**config.mk**
```make
export PLATFORM = asap7
export DESIGN_NAME = cpu_if_reg_target_flat
export DESIGN_NICKNAME = d
export VERILOG_FILES = /design/src/rtl/cpu_if_reg_target_if.sv /design/src/rtl/cpu_if_reg_target.sv /design/src/flat_wrapper.sv
export SDC_FILE = /design/constraint.sdc
export NUM_CORES = 1
export LEC_CHECK = 0
export ABC_AREA = 1
export BUFFER_PORTS_ARGS = -buffer_cell BUFx4_ASAP7_75t_R
export CORE_UTILIZATION = 62
export CORNER = TC
export CTS_BUF_LIST = BUFx4_ASAP7_75t_R BUFx8_ASAP7_75t_R
export CTS_CLUSTER_SIZE = 28
export DETAILED_ROUTE_END_ITERATION = 10
export PLACE_DENSITY = 0.82
export SETUP_SLACK_MARGIN = 2.0
export SLEW_MARGIN = 20
export SYNTH_ARGS = -nofsm -noshare
export SYNTH_HDL_FRONTEND = slang
export SYNTH_SLANG_ARGS = --single-unit
```
**constraint.sdc**
```tcl
# times in ps, capacitances in fF
create_clock -name clk -period 420 [get_ports clk]
set_input_delay 63 -clock clk [delete_from_list [all_inputs] [get_ports clk]]
set_output_delay 63 -clock clk [all_outputs]
set_load 5 [all_outputs]
```
**src/rtl/cpu_if_reg_target_if.sv**
```systemverilog
// Single-cycle request / completion bus between the CPU bridge (master)
// and a register-bank responder (slave).
interface cpu_if_reg_target_if;
  logic        read;
  logic        write;
  logic [29:0] address;
  logic [31:0] write_data;
  logic [31:0] read_data;
  logic        access_complete;

  modport master (
    output read, write, address, write_data,
    input  read_data, access_complete
  );

  modport slave (
    input  read, write, address, write_data,
    output read_data, access_complete
  );
endinterface

```
**src/rtl/cpu_if_reg_target.sv**
```systemverilog
// Register-bank responder for cpu_if: ID, status, overrun count, cycle count
// and scratch words in a 16-word window, with a programmable response delay.
module cpu_if_reg_target #(
  parameter logic [31:0] BASE_ADDR   = 32'h0000_0000,
  parameter int          WAIT_CYCLES = 2,
  parameter int          NUM_SCRATCH = 8,
  parameter logic [31:0] ID_VALUE    = 32'hC0DE_0001,
  parameter logic [31:0] ERR_DATA    = 32'hDEAD_BEEF
) (
  input logic          clk,
  input logic          reset,
  cpu_if_reg_target_if.slave bus
);

  localparam int         DATA_W    = 32;
  localparam int         SCR_W     = (NUM_SCRATCH > 1) ? $clog2(NUM_SCRATCH) : 1;
  localparam logic [7:0] WAIT_INIT = 8'((WAIT_CYCLES == 0) ? 0 : WAIT_CYCLES - 1);

  typedef enum logic [1:0] {S_IDLE, S_WAIT, S_RESP} state_t;

  state_t                    state;
  logic [7:0]                wait_cnt;
  logic [3:0]                off_q;
  logic                      rd_q, wr_q, err_q;
  logic        [DATA_W-1:0]  wdata_q;
  logic        [DATA_W-1:0]  scratch [NUM_SCRATCH];
  logic [1:0]                status;
  logic [15:0]               ovr_cnt;
  logic        [DATA_W-1:0]  cyc_cnt;
  logic        [DATA_W-1:0]  read_data_r;
  logic                      ack_r;

  logic                      req, in_hit, in_err;
  logic [3:0]                a_off;
  logic                      a_rd, a_wr, a_err;
  logic        [DATA_W-1:0]  a_wdata;
  logic                      go_resp, ovr_evt, wr_ok;
  logic [1:0]                status_clr;
  logic        [DATA_W-1:0]  rd_val;
  logic [SCR_W-1:0]          scr_idx;

  function automatic logic decode_err(input logic hit, input logic [3:0] off,
                                      input logic rd, input logic wr);
    int o;
    o = int'(off);
    return !hit || (o > 3 + NUM_SCRATCH) ||
           (wr && (o == 0 || o == 2 || o == 3)) || (rd && wr);
  endfunction

  assign req    = bus.read | bus.write;
  assign in_hit = (bus.address[29:4] == BASE_ADDR[31:6]);
  assign in_err = decode_err(in_hit, bus.address[3:0], bus.read, bus.write);

  // The access happens on the edge entering RESP; with no wait states that is
  // the accept edge itself, so the live request is used instead of the latch.
  always_comb begin
    if (state == S_IDLE) begin
      a_off   = bus.address[3:0];
      a_rd    = bus.read;
      a_wr    = bus.write;
      a_err   = in_err;
      a_wdata = bus.write_data;
    end else begin
      a_off   = off_q;
      a_rd    = rd_q;
      a_wr    = wr_q;
      a_err   = err_q;
      a_wdata = wdata_q;
    end
  end

  assign go_resp    = ((state == S_IDLE) && req && (WAIT_CYCLES == 0)) ||
                      ((state == S_WAIT) && (wait_cnt == 8'd0));
  assign ovr_evt    = req && (state != S_IDLE);
  assign wr_ok      = go_resp && a_wr && !a_err;
  assign status_clr = (wr_ok && (a_off == 4'd1)) ? a_wdata[1:0] : 2'b00;
  assign scr_idx    = SCR_W'(a_off - 4'd4);

  always_comb begin
    rd_val = ERR_DATA;
    case (a_off)
      4'd0: rd_val = ID_VALUE;
      4'd1: rd_val = {30'd0, status};
      4'd2: rd_val = {16'd0, ovr_cnt};
      4'd3: rd_val = cyc_cnt;
      default: if (int'(a_off) < 4 + NUM_SCRATCH) rd_val = scratch[scr_idx];
    endcase
  end

  always_ff @(posedge clk) begin
    if (reset) begin
      state       <= S_IDLE;
      wait_cnt    <= 8'd0;
      off_q       <= 4'd0;
      rd_q        <= 1'b0;
      wr_q        <= 1'b0;
      err_q       <= 1'b0;
      wdata_q     <= '0;
      status      <= 2'b00;
      ovr_cnt     <= 16'd0;
      read_data_r <= '0;
      ack_r       <= 1'b0;
      for (int i = 0; i < NUM_SCRATCH; i++) scratch[i] <= '0;
    end else begin
      ack_r <= 1'b0;
      case (state)
        S_IDLE: if (req) begin
          off_q   <= bus.address[3:0];
          rd_q    <= bus.read;
          wr_q    <= bus.write;
          err_q   <= in_err;
          wdata_q <= bus.write_data;
          if (WAIT_CYCLES == 0) begin
            state <= S_RESP;
            ack_r <= 1'b1;
          end else begin
            state    <= S_WAIT;
            wait_cnt <= WAIT_INIT;
          end
        end
        S_WAIT: if (wait_cnt == 8'd0) begin
          state <= S_RESP;
          ack_r <= 1'b1;
        end else begin
          wait_cnt <= wait_cnt - 8'd1;
        end
        S_RESP:  state <= S_IDLE;
        default: state <= S_IDLE;
      endcase

      if (go_resp && a_rd) read_data_r <= a_err ? ERR_DATA : rd_val;
      if (wr_ok && (a_off >= 4'd4)) scratch[scr_idx] <= a_wdata;
      // Set events take priority over a simultaneous write-1-to-clear.
      status <= (status & ~status_clr) | {ovr_evt, go_resp && a_err};
      if (ovr_evt && (ovr_cnt != 16'hFFFF)) ovr_cnt <= ovr_cnt + 16'd1;
    end
  end

  always_ff @(posedge clk) begin
    if (reset) cyc_cnt <= '0;
    else       cyc_cnt <= cyc_cnt + 32'd1;
  end

  assign bus.read_data       = read_data_r;
  assign bus.access_complete = ack_r;

endmodule

```
**src/flat_wrapper.sv**
```systemverilog
// flat-port wrapper written by rule: the top's interface ports become plain ports
module cpu_if_reg_target_flat 
#(
  parameter logic [31:0] BASE_ADDR   = 32'h0000_0000,
  parameter int          WAIT_CYCLES = 2,
  parameter int          NUM_SCRATCH = 8,
  parameter logic [31:0] ID_VALUE    = 32'hC0DE_0001,
  parameter logic [31:0] ERR_DATA    = 32'hDEAD_BEEF
)
  (clk, reset, bus_read, bus_write, bus_address, bus_write_data, bus_read_data, bus_access_complete);
  cpu_if_reg_target_if bus_i ();
  input logic clk;
  input logic reset;
  input wire logic [$bits(bus_i.read)-1:0] bus_read;
  input wire logic [$bits(bus_i.write)-1:0] bus_write;
  input wire logic [$bits(bus_i.address)-1:0] bus_address;
  input wire logic [$bits(bus_i.write_data)-1:0] bus_write_data;
  output wire logic [$bits(bus_i.read_data)-1:0] bus_read_data;
  output wire logic [$bits(bus_i.access_complete)-1:0] bus_access_complete;
  assign bus_i.read = bus_read;
  assign bus_i.write = bus_write;
  assign bus_i.address = bus_address;
  assign bus_i.write_data = bus_write_data;
  assign bus_read_data = bus_i.read_data;
  assign bus_access_complete = bus_i.access_complete;
  cpu_if_reg_target #(.BASE_ADDR(BASE_ADDR), .WAIT_CYCLES(WAIT_CYCLES), .NUM_SCRATCH(NUM_SCRATCH), .ID_VALUE(ID_VALUE), .ERR_DATA(ERR_DATA)) u_core (.clk(clk), .reset(reset), .bus(bus_i));
endmodule
```
==> results of run 1 <==
[per-stage QoR]
| step | total power [mW] | hold WS [ps] | instances | area, um^2 |
|---|---|---|---|---|
| after floorplan | 2.53 | 49.0 | 1952 | 274 |
| after global placement | 2.77 | 50.2 | 2140 | 284 |
| after detailed placement | 2.78 | 50.5 | 2140 | 284 |
| after CTS | 3.63 | 0.0633 | 2229 | 296 |
| after global routing | 3.75 | 0.114 | 2261 | 299 |
| final | 3.66 | 6.94 | 2261 | 299 |
[per-layer routing]
metal,wire length [um],global-route usage [%],up-vias
M4,772,3.72,110
M2,2240,33.0,10300
M7,0,0,-
M1,-,-,7009
M6,0,0,0
M3,2780,26.0,1328
M5,105,2.13,0
[sequential cells by signal, summed over array words and instances, names as in the netlist]
| register | count |
|---|---|
| u_core.wdata_q | 32 |
| u_core.rd_q | 1 |
| u_core.err_q | 1 |
| u_core.scratch | 256 |
| u_core.cyc_cnt | 32 |
| u_core.ovr_cnt | 16 |
| u_core.bus.read_data | 32 |
| u_core.bus.access_complete | 1 |
| u_core.off_q | 4 |
| u_core.wait_cnt | 8 |
| u_core.wr_q | 1 |
| u_core.status | 2 |
| u_core.state | 2 |
[cell type report]
type                    instances  area [um^2]
flip-flops and latches        388          113
fillers                      2149          137
inverters                     242         10.8
clock buffers                  68         10.9
repair buffers                221         21.4
well taps                     154         4.49
clock inverters                 8        0.539
multi-input cells            1180          138
[cell families (layout without fill, tap and decap cells)]
kind of cell	after synthesis	count (layout)	synth area share (%)
simple gates	416	416	16.0
xor+xnor	6	6	0.351
compound gates	758	758	33.8
flops	388	388	41.3
buf+inv	384	539	8.54
[cell usage in the layout (no fill, tap or decap), types with 54 or more instances in the layout]
master      n
BUFx4     112
OAI22x1   270
NAND3x1    73
AOI21x1    93
AO21x1     91
BUFx8      54
AND3x1     70
OA21x2    122
DFFHQNx1  388
OAI21x1   150
INVx1     233
BUFx3      65
NAND2x1    94
NOR2x1     93
[final timing paths]
path	depth (start not counted)	endpoint	slack (ps)
min reg2reg	1	u_core.scratch[6][31]	50
min	3	u_core.off_q[0]	7
max	12	u_core.bus.read_data[14]	14
max reg2reg	12	u_core.bus.read_data[14]	14
[power groups by stage]
stage	clock, mW	combinational, mW	sequential [mW]
final	0.881	1.50	1.28
after global routing	0.918	1.55	1.28
after CTS	0.881	1.47	1.28
after detailed placement	0	1.46	1.31
after global placement	0	1.45	1.31
after floorplan	0	1.22	1.31
[timing repair]
action	4_1_cts	5_1_grt
resized for setup	0	2
setup endpoints to repair	0	63
hold endpoints to repair	15	26
hold buffers	13	26
setup buffers	0	6
[worst max-delay path, delay by kind of cell (launching register included)]
family | cells | cell delay [ps]
buffers and inverters | 3 | 74
DFF | 1 | 70
AOI/OAI and AO/OA | 2 | 48
and+or+nand+nor | 7 | 182
==> results.cfg, run 1 <==
[sta]
worst_slew_pin_slew_ps = 180
slew_violations = 0
rsz0062_at_grt = false
max_freq_mhz = 2460
max_slew_margin_pct = 43.7
setup_ws_ps = 13.8
timing.final.crit_share_pct = 96.7
finalClockSkew_ps = 8.49
fin_crit_ps = 406
setup_viol = 0
hold_viol_final = 0
finalSetupTns_ps = 0

[setup_path]
critPathMaxFanout = 50
critical_path_class = reg -> reg
required_ps = 514
cpPeakStageDelay_ps = 70
cp-end-kind = register
crit_chain = AND2x4 > NOR2x1 > NOR2x2 > INVx4 > NOR2x1 > INVx2 > BUFx10 > OA21x2 > AND3x1 > NOR2x1 > NAND2x1 > AOI21x1
worstReg2RegStart = u_core.state[1]
crit_arrival_ps = 500
crit_start = u_core.state[1]
crit_path_start_kind = register
crit_top_cell = NOR2x1
cp_slowest_cell = DFFHQNx1

[clock_network]
cts_buffer_depth = 3
cts_tree = done
clockRootBuffer = BUFx4
cts.sinks = 388
insertion_delay_ps = 106
htreeDepth = 2
path_clk_slew_ps = 16
cts_made_buffers = 46

[cells_and_area]
drive_above_1_share_pct = 22.6
post-route-util_pct = 68.6
syn_to_final_growth_pct = 9.00
finish.net_count = 2145
n_antenna_cell = 0

[global_route]
grt_start_max_net_pins = 53
gr-usage-all-layers_pct = 13.3
grt_pass1_vias = 17100
overflow = 0
grt_pass1_wl_um = 9110

[synthesis]
synth.distinct_cells = 35
netlist_top_cells_count = DFFHQNx1, OAI22x1, INVx1
synth_ff_type = DFFHQNx1
synth_area_um2 = 274
synth_top_area_share_pct = 41.3
ys_ff_latch = 388
synthArstFlopShare_pct = 0
syn-num-nets = 2018
syn-instance-count = 1952
synth_top_cell_by_area = DFFHQNx1
synth.area.top_cells = DFFHQNx1, OAI22x1, OAI21x1
synth_warnings = 1
synth_area_per_cell_um2 = 0.140
ys_seq_area_share_pct = 41.3
yosys.cell_count.top_type = DFFHQNx1

[die]
dieArea_um2 = 530
core_um2 = 436
die_w_um = 23.0
rows = 77
io_pins = 99
fp.dieH_um = 23.0
floorplan.initialDensity_pct = 62.9

[routing]
postRouteAntennaNets = 0
viasPerCell = 8.27
wl_per_cell_um = 2.61
first_pass_iters = 4
via_count = 18700
drt_iter0_drc = 334
routed_wl_um = 5900
drt_drc_violations_left = 0

[pwr]
switching_share_pct = 40.7
power_density_nw_per_um2 = 12200
intPower_mw = 2.17
peakVddDrop_mv = 5.36
power_frac_seq_pct = 34.9
combPwrFrac_pct = 41.0
power_frac_clock_pct = 24.1
cellLeakagePower_nw = 261
p_switching_mw = 1.49

[flow_run]
drv_cap = 0

[placement]
gp_congestion = 0.595
dpl.hpwl_um = 4240
place_ws_ps = 19.4
portBuffers = 98

[run_status]
status = finished, final reports clean

[hold_path]
hold_class = in -> reg
worstHoldStart = bus_address[0]
Note: power is estimated with default switching activity, not from simulation.
==> inputs of run 2 (changes only) <==
BUFFER_PORTS_ARGS = unset   (was -buffer_cell BUFx4_ASAP7_75t_R)
CORE_UTILIZATION = 50   (was 62)
DONT_BUFFER_PORTS = 1   (was unset)
HOLD_SLACK_MARGIN = 8.0   (was unset)
PLACE_DENSITY = 0.68   (was 0.82)
==> run 2 against run 1 <==
  * Flip-flop and latch count did not move
  * Hold slack improved by 6.7 ps
  * First-iteration DRC count fell by 7.2%
  * Via count fell by 0.20%
  * Global-route usage fell by 1.7 points
  * Cell area fell by 1.1%
  * Register-to-register slack got worse by 2 ps
  * Power rose by 1.8%
  * Critical path depth fell by 1
  * Die area rose by 22%
==> results.cfg, run 2 (synthesis results as in run 1) <==
[pwr]
power_frac_clock_pct = 25.0
combPwrFrac_pct = 40.6
power_frac_seq_pct = 34.4
power_density_nw_per_um2 = 12600
cellLeakagePower_nw = 253
peakVddDrop_mv = 5.73
intPower_mw = 2.19
switching_share_pct = 41.2
p_switching_mw = 1.54

[setup_path]
cp_slowest_cell = DFFHQNx1
critical_path_class = reg -> reg
cp-end-kind = register
r2r_cells = 11
required_ps = 488
crit_arrival_ps = 476
crit_path_start_kind = register
critPathMaxFanout = 32
crit_family = buffers and inverters
crit_cells = 11
crit_chain = AND2x6 > BUFx2 > OAI21x1 > BUFx10 > BUFx3 > INVx2 > AND2x2 > INVx1 > OR3x1 > BUFx6f > OAI22x1
cpPeakStageDelay_ps = 70
cp.buffers_inverters = 6

[cells_and_area]
layout_commonest_cell = DFFHQNx1
num-fill-cells = 2714
largest_register_ff_count = 256
final_cell_mix = DFFHQNx1, OAI22x1, INVx1
syn_to_final_growth_pct = 7.79
drive_above_1_share_pct = 21.0
top_register = u_core.scratch
n_antenna_cell = 0
finish.net_count = 2069

[clock_network]
cts_buffer_depth = 3
cts_made_buffers = 48
cts.sinks = 388
cts_tree = done
htreeDepth = 2
clockRootBuffer = BUFx8
insertion_delay_ps = 89
path_clk_slew_ps = 16

[routing]
first_pass_iters = 6
wl_per_cell_um = 2.86
routed_wl_um = 6310
drt_drc_violations_left = 0
viasPerCell = 8.46
drt_iter0_drc = 310
postRouteAntennaNets = 0
via_count = 18700

[global_route]
overflow = 0
gr-usage-all-layers_pct = 11.6
grt_pass1_vias = 16500
grt_start_max_net_pins = 60
grt_pass1_wl_um = 9440

[sta]
max_slew_margin_pct = 44.9
rsz0062_at_grt = true
hold_ws_ps = 13.6
max_freq_mhz = 2450
timing.final.crit_share_pct = 97.3
finalSetupTns_ps = 0
hold_viol_final = 0
setup_viol = 0
fin_crit_ps = 409
slew_violations = 0
finalClockSkew_ps = 7.01
worst_slew_pin_slew_ps = 176

[die]
die_w_um = 25.4
floorplan.initialDensity_pct = 50.5
core_um2 = 543
io_pins = 99
fp.dieH_um = 25.4
dieArea_um2 = 646
rows = 86

[placement]
dpl.hpwl_um = 4330
gp_congestion = 0.579
portBuffers = 0

[run_status]
status = finished, final reports clean

[hold_path]
hold_class = in -> reg
min_delay_path_depth = 3

[flow_run]
drv_cap = 0
==> run 2: final timing paths <==
kind | end | slack [ps] | from
setup / recovery | u_core.scratch[5][25] | 11 | u_core.state[0]
hold / removal | u_core.wdata_q[1] | 14 | bus_write_data[1]
setup reg to reg | u_core.scratch[5][25] | 11 | u_core.state[0]
hold reg to reg | u_core.scratch[1][13] | 51 | u_core.scratch[1][13]
==> run 2: layout make-up <==
class / instances / area, um^2 / area share (%)
clock buffers: 74 / 11.8 / 3.99
clock inverters: 8 / 0.510 / 0.173
inverters: 242 / 10.8 / 3.65
multi-input cells: 1180 / 140 / 47.5
flip-flops and latches: 388 / 113 / 38.3
well taps: 172 / 5.02 / 1.70
repair buffers: 143 / 13.8 / 4.68
==> run 2: timing repair <==
item / in CTS / in global routing
setup buffers: 0 / 13
hold buffers: 49 / 4
endpoints found under the setup margin: 0 / 23
hold endpoints to repair: 94 / 4
==> run 2: through the flow <==
step	std cells	setup slack [ps]	cell area, um^2	total power, mW	utilization (%)
3_3_place_gp	2058	33.9	275	2.73	50.6
2_1_floorplan	1952	42.7	274	2.53	-
4_1_cts	2189	24.5	291	3.66	53.6
6_report	2207	11.5	295	3.72	54.4
5_1_grt	2207	1.31	295	3.83	54.4
3_5_place_dp	2058	29.4	275	2.74	50.6
==> run 2: metal layers <==
metal | vias to the layer above | wire [um] | track usage, %
M6 | 0 | 0 | 0
M4 | 103 | 700 | 3.57
M2 | 10600 | 2640 | 30.0
M3 | 1142 | 2860 | 21.3
M7 | - | 0 | 0
M5 | 0 | 116 | 1.74
M1 | 6849 | - | -
==> run 2: tightest hold or removal path, cell delays in order <==
cell    delay [ps]
BUFx2           16
OA21x2          22
OA21x2          16
==> run 2: power by group through the flow <==
| stage | sequential [mW] | clock (mW) | combinational [mW] |
|---|---|---|---|
| after floorplan | 1.31 | 0 | 1.22 |
| after global placement | 1.32 | 0 | 1.42 |
| after detailed placement | 1.32 | 0 | 1.42 |
| after CTS | 1.28 | 0.937 | 1.44 |
| after global routing | 1.28 | 0.975 | 1.57 |
| final | 1.28 | 0.932 | 1.51 |
==> inputs of run 3 (changes only) <==
clock period = 460 ps   (was 420 ps; I/O delays follow)
==> run 3 against run 2 <==
  * Critical endpoint is now u_core.bus.read_data[22]
  * Hold slack got worse by 1.4 ps
  * Cell area shrank 2.3%
  * Via count fell by 2.6%
  * Die area is the same
==> results.cfg, run 3 (synthesis results as in run 1) <==
[run_status]
status = finished, final reports clean

[clock_network]
cts_made_buffers = 47
htreeDepth = 2
insertion_delay_ps = 88
clockRootBuffer = BUFx8
postCtsHoldBufs = 41
path_clk_slew_ps = 16
cts_buffer_depth = 3
cts_setup_buffers = 0
cts.sinks = 388
cts_tree = done

[setup_path]
crit_top_cell = OAI21x1
r2r_end = u_core.bus.read_data[22]
critPathMaxFanout = 26
rrSetupSlack_ps = 19
required_ps = 528
r2r_cells = 9
crit_arrival_ps = 509
worstReg2RegStart = u_core.state[0]
crit_chain = AND2x4 > NAND2x1 > OAI21x1 > BUFx3 > INVx1 > OAI21x1 > AOI21x1 > OAI21x1 > AOI21x1
cp_slowest_cell = INVx1
crit_start = u_core.state[0]
crit_path_start_kind = register
cp-end-kind = register
cpPeakStageDelay_ps = 111
critical_path_class = reg -> reg

[placement]
place_ws_ps = 27.1
dpl.hpwl_um = 4230
portBuffers = 0
gp_congestion = 0.581

[global_route]
gr-usage-all-layers_pct = 11.4
overflow = 0
grt_pass1_wl_um = 9340
grt_start_max_net_pins = 60
grt_pass1_vias = 16200

[pwr]
combPwrFrac_pct = 38.5
switching_share_pct = 40.7
peakVddDrop_mv = 3.81
cellLeakagePower_nw = 245
p_switching_mw = 1.35
power_frac_seq_pct = 35.2
power_density_nw_per_um2 = 11500
intPower_mw = 1.97
power_frac_clock_pct = 26.3

[sta]
slew_violations = 0
hold_viol_final = 0
finalClockSkew_ps = 7.31
finalSetupTns_ps = 0
max_slew_margin_pct = 22.5
worst_slew_pin_slew_ps = 248
setup_ws_ps = 18.6
max_freq_mhz = 2270
setup_viol = 0
timing.final.crit_share_pct = 96.0
rsz0062_at_grt = false
fin_crit_ps = 441

[hold_path]
hold_end = u_core.rd_q
hold_class = in -> reg
min_delay_path_depth = 3
worstHoldStart = bus_read

[cells_and_area]
final_cell_mix = DFFHQNx1, OAI22x1, INVx1
drive_above_1_share_pct = 18.5
syn_to_final_growth_pct = 5.31
num-fill-cells = 2724
top_register = u_core.scratch
largest_register_ff_count = 256
n_antenna_cell = 0
finish.net_count = 2031
layout_commonest_cell = DFFHQNx1

[routing]
routed_wl_um = 6170
first_pass_iters = 4
viasPerCell = 8.36
wl_per_cell_um = 2.84
via_count = 18200
drt_iter0_drc = 335
drt_drc_violations_left = 0
postRouteAntennaNets = 0

[die]
rows = 86
fp.dieH_um = 25.4
core_um2 = 543
floorplan.initialDensity_pct = 50.5
io_pins = 99
dieArea_um2 = 646
die_w_um = 25.4

[flow_run]
drv_cap = 0
## run 3: cell types whose count changed in the layout (fill, tap and decap cells not counted), moves of 2 or more
cell	previous run	this run
BUFx10	2	0
BUFx2	53	41
BUFx3	57	53
BUFx4	17	20
BUFx4f	2	0
BUFx6f	26	11
INVx3	4	2
NAND3x1	52	73
NAND3x2	21	0
## run 3: cell type report
class,instances,area (um^2),share of cell area [%]
sequential,388,113,39.2
timing repair buffer,106,9.40,3.26
tap,172,5.02,1.74
multi-input combinational,1180,138,47.7
clock buffer,79,12.4,4.28
inverter,242,10.8,3.73
clock inverter,6,0.408,0.141
## run 3: critical path: cells and delay by family (launching register included)
kind                   cells  cell delay (ps)
AO/OA/AOI/OAI              5              109
buffers and inverters      2              163
flip-flops                 1               69
AND/OR/NAND/NOR            2               63
## run 3: per-stage QoR
step                      cell area [um^2]  power, mW  util [%]  instances  hold WS, ps
after floorplan                        274       2.31         -       1952         49.0
after global placement                 273       2.46      50.2       2046         50.1
after detailed placement               273       2.46      50.2       2046         50.7
after CTS                              289       3.32      53.2       2172         8.16
after global routing                   289       3.41      53.2       2173         8.60
final                                  289       3.32      53.2       2173         12.2
## run 3: worst max-delay path by stage
stage / endpoint / slack, ps / depth (start not counted)
6_report: u_core.bus.read_data[22] / 19 / 9
2_1_floorplan: u_core.ovr_cnt[0] / 83 / 13
5_1_grt: u_core.bus.read_data[20] / 3 / 9
3_3_place_gp: u_core.bus.read_data[22] / 32 / 9
3_5_place_dp: u_core.bus.read_data[22] / 27 / 9
4_1_cts: u_core.bus.read_data[22] / 25 / 9
## run 3: power by group through the flow
| stage | Combinational, mW | Clock [mW] | Sequential (mW) |
|---|---|---|---|
| final | 1.28 | 0.873 | 1.17 |
| after global routing | 1.33 | 0.911 | 1.17 |
| after CTS | 1.27 | 0.875 | 1.17 |
| after detailed placement | 1.26 | 0 | 1.20 |
| after global placement | 1.26 | 0 | 1.20 |
| after floorplan | 1.12 | 0 | 1.19 |
## run 3: layer usage
layer / global-route usage (%) / wire length (um) / vias up / part of all wire (%)
M1: - / - / 6789 / -
M2: 29.8 / 2650 / 10300 / 43
M3: 21.3 / 2790 / 1019 / 45
M4: 3.00 / 610 / 112 / 9.9
M5: 1.70 / 116 / 0 / 1.9
M6: 0 / 0 / 0 / 0
M7: 0 / 0 / - / 0
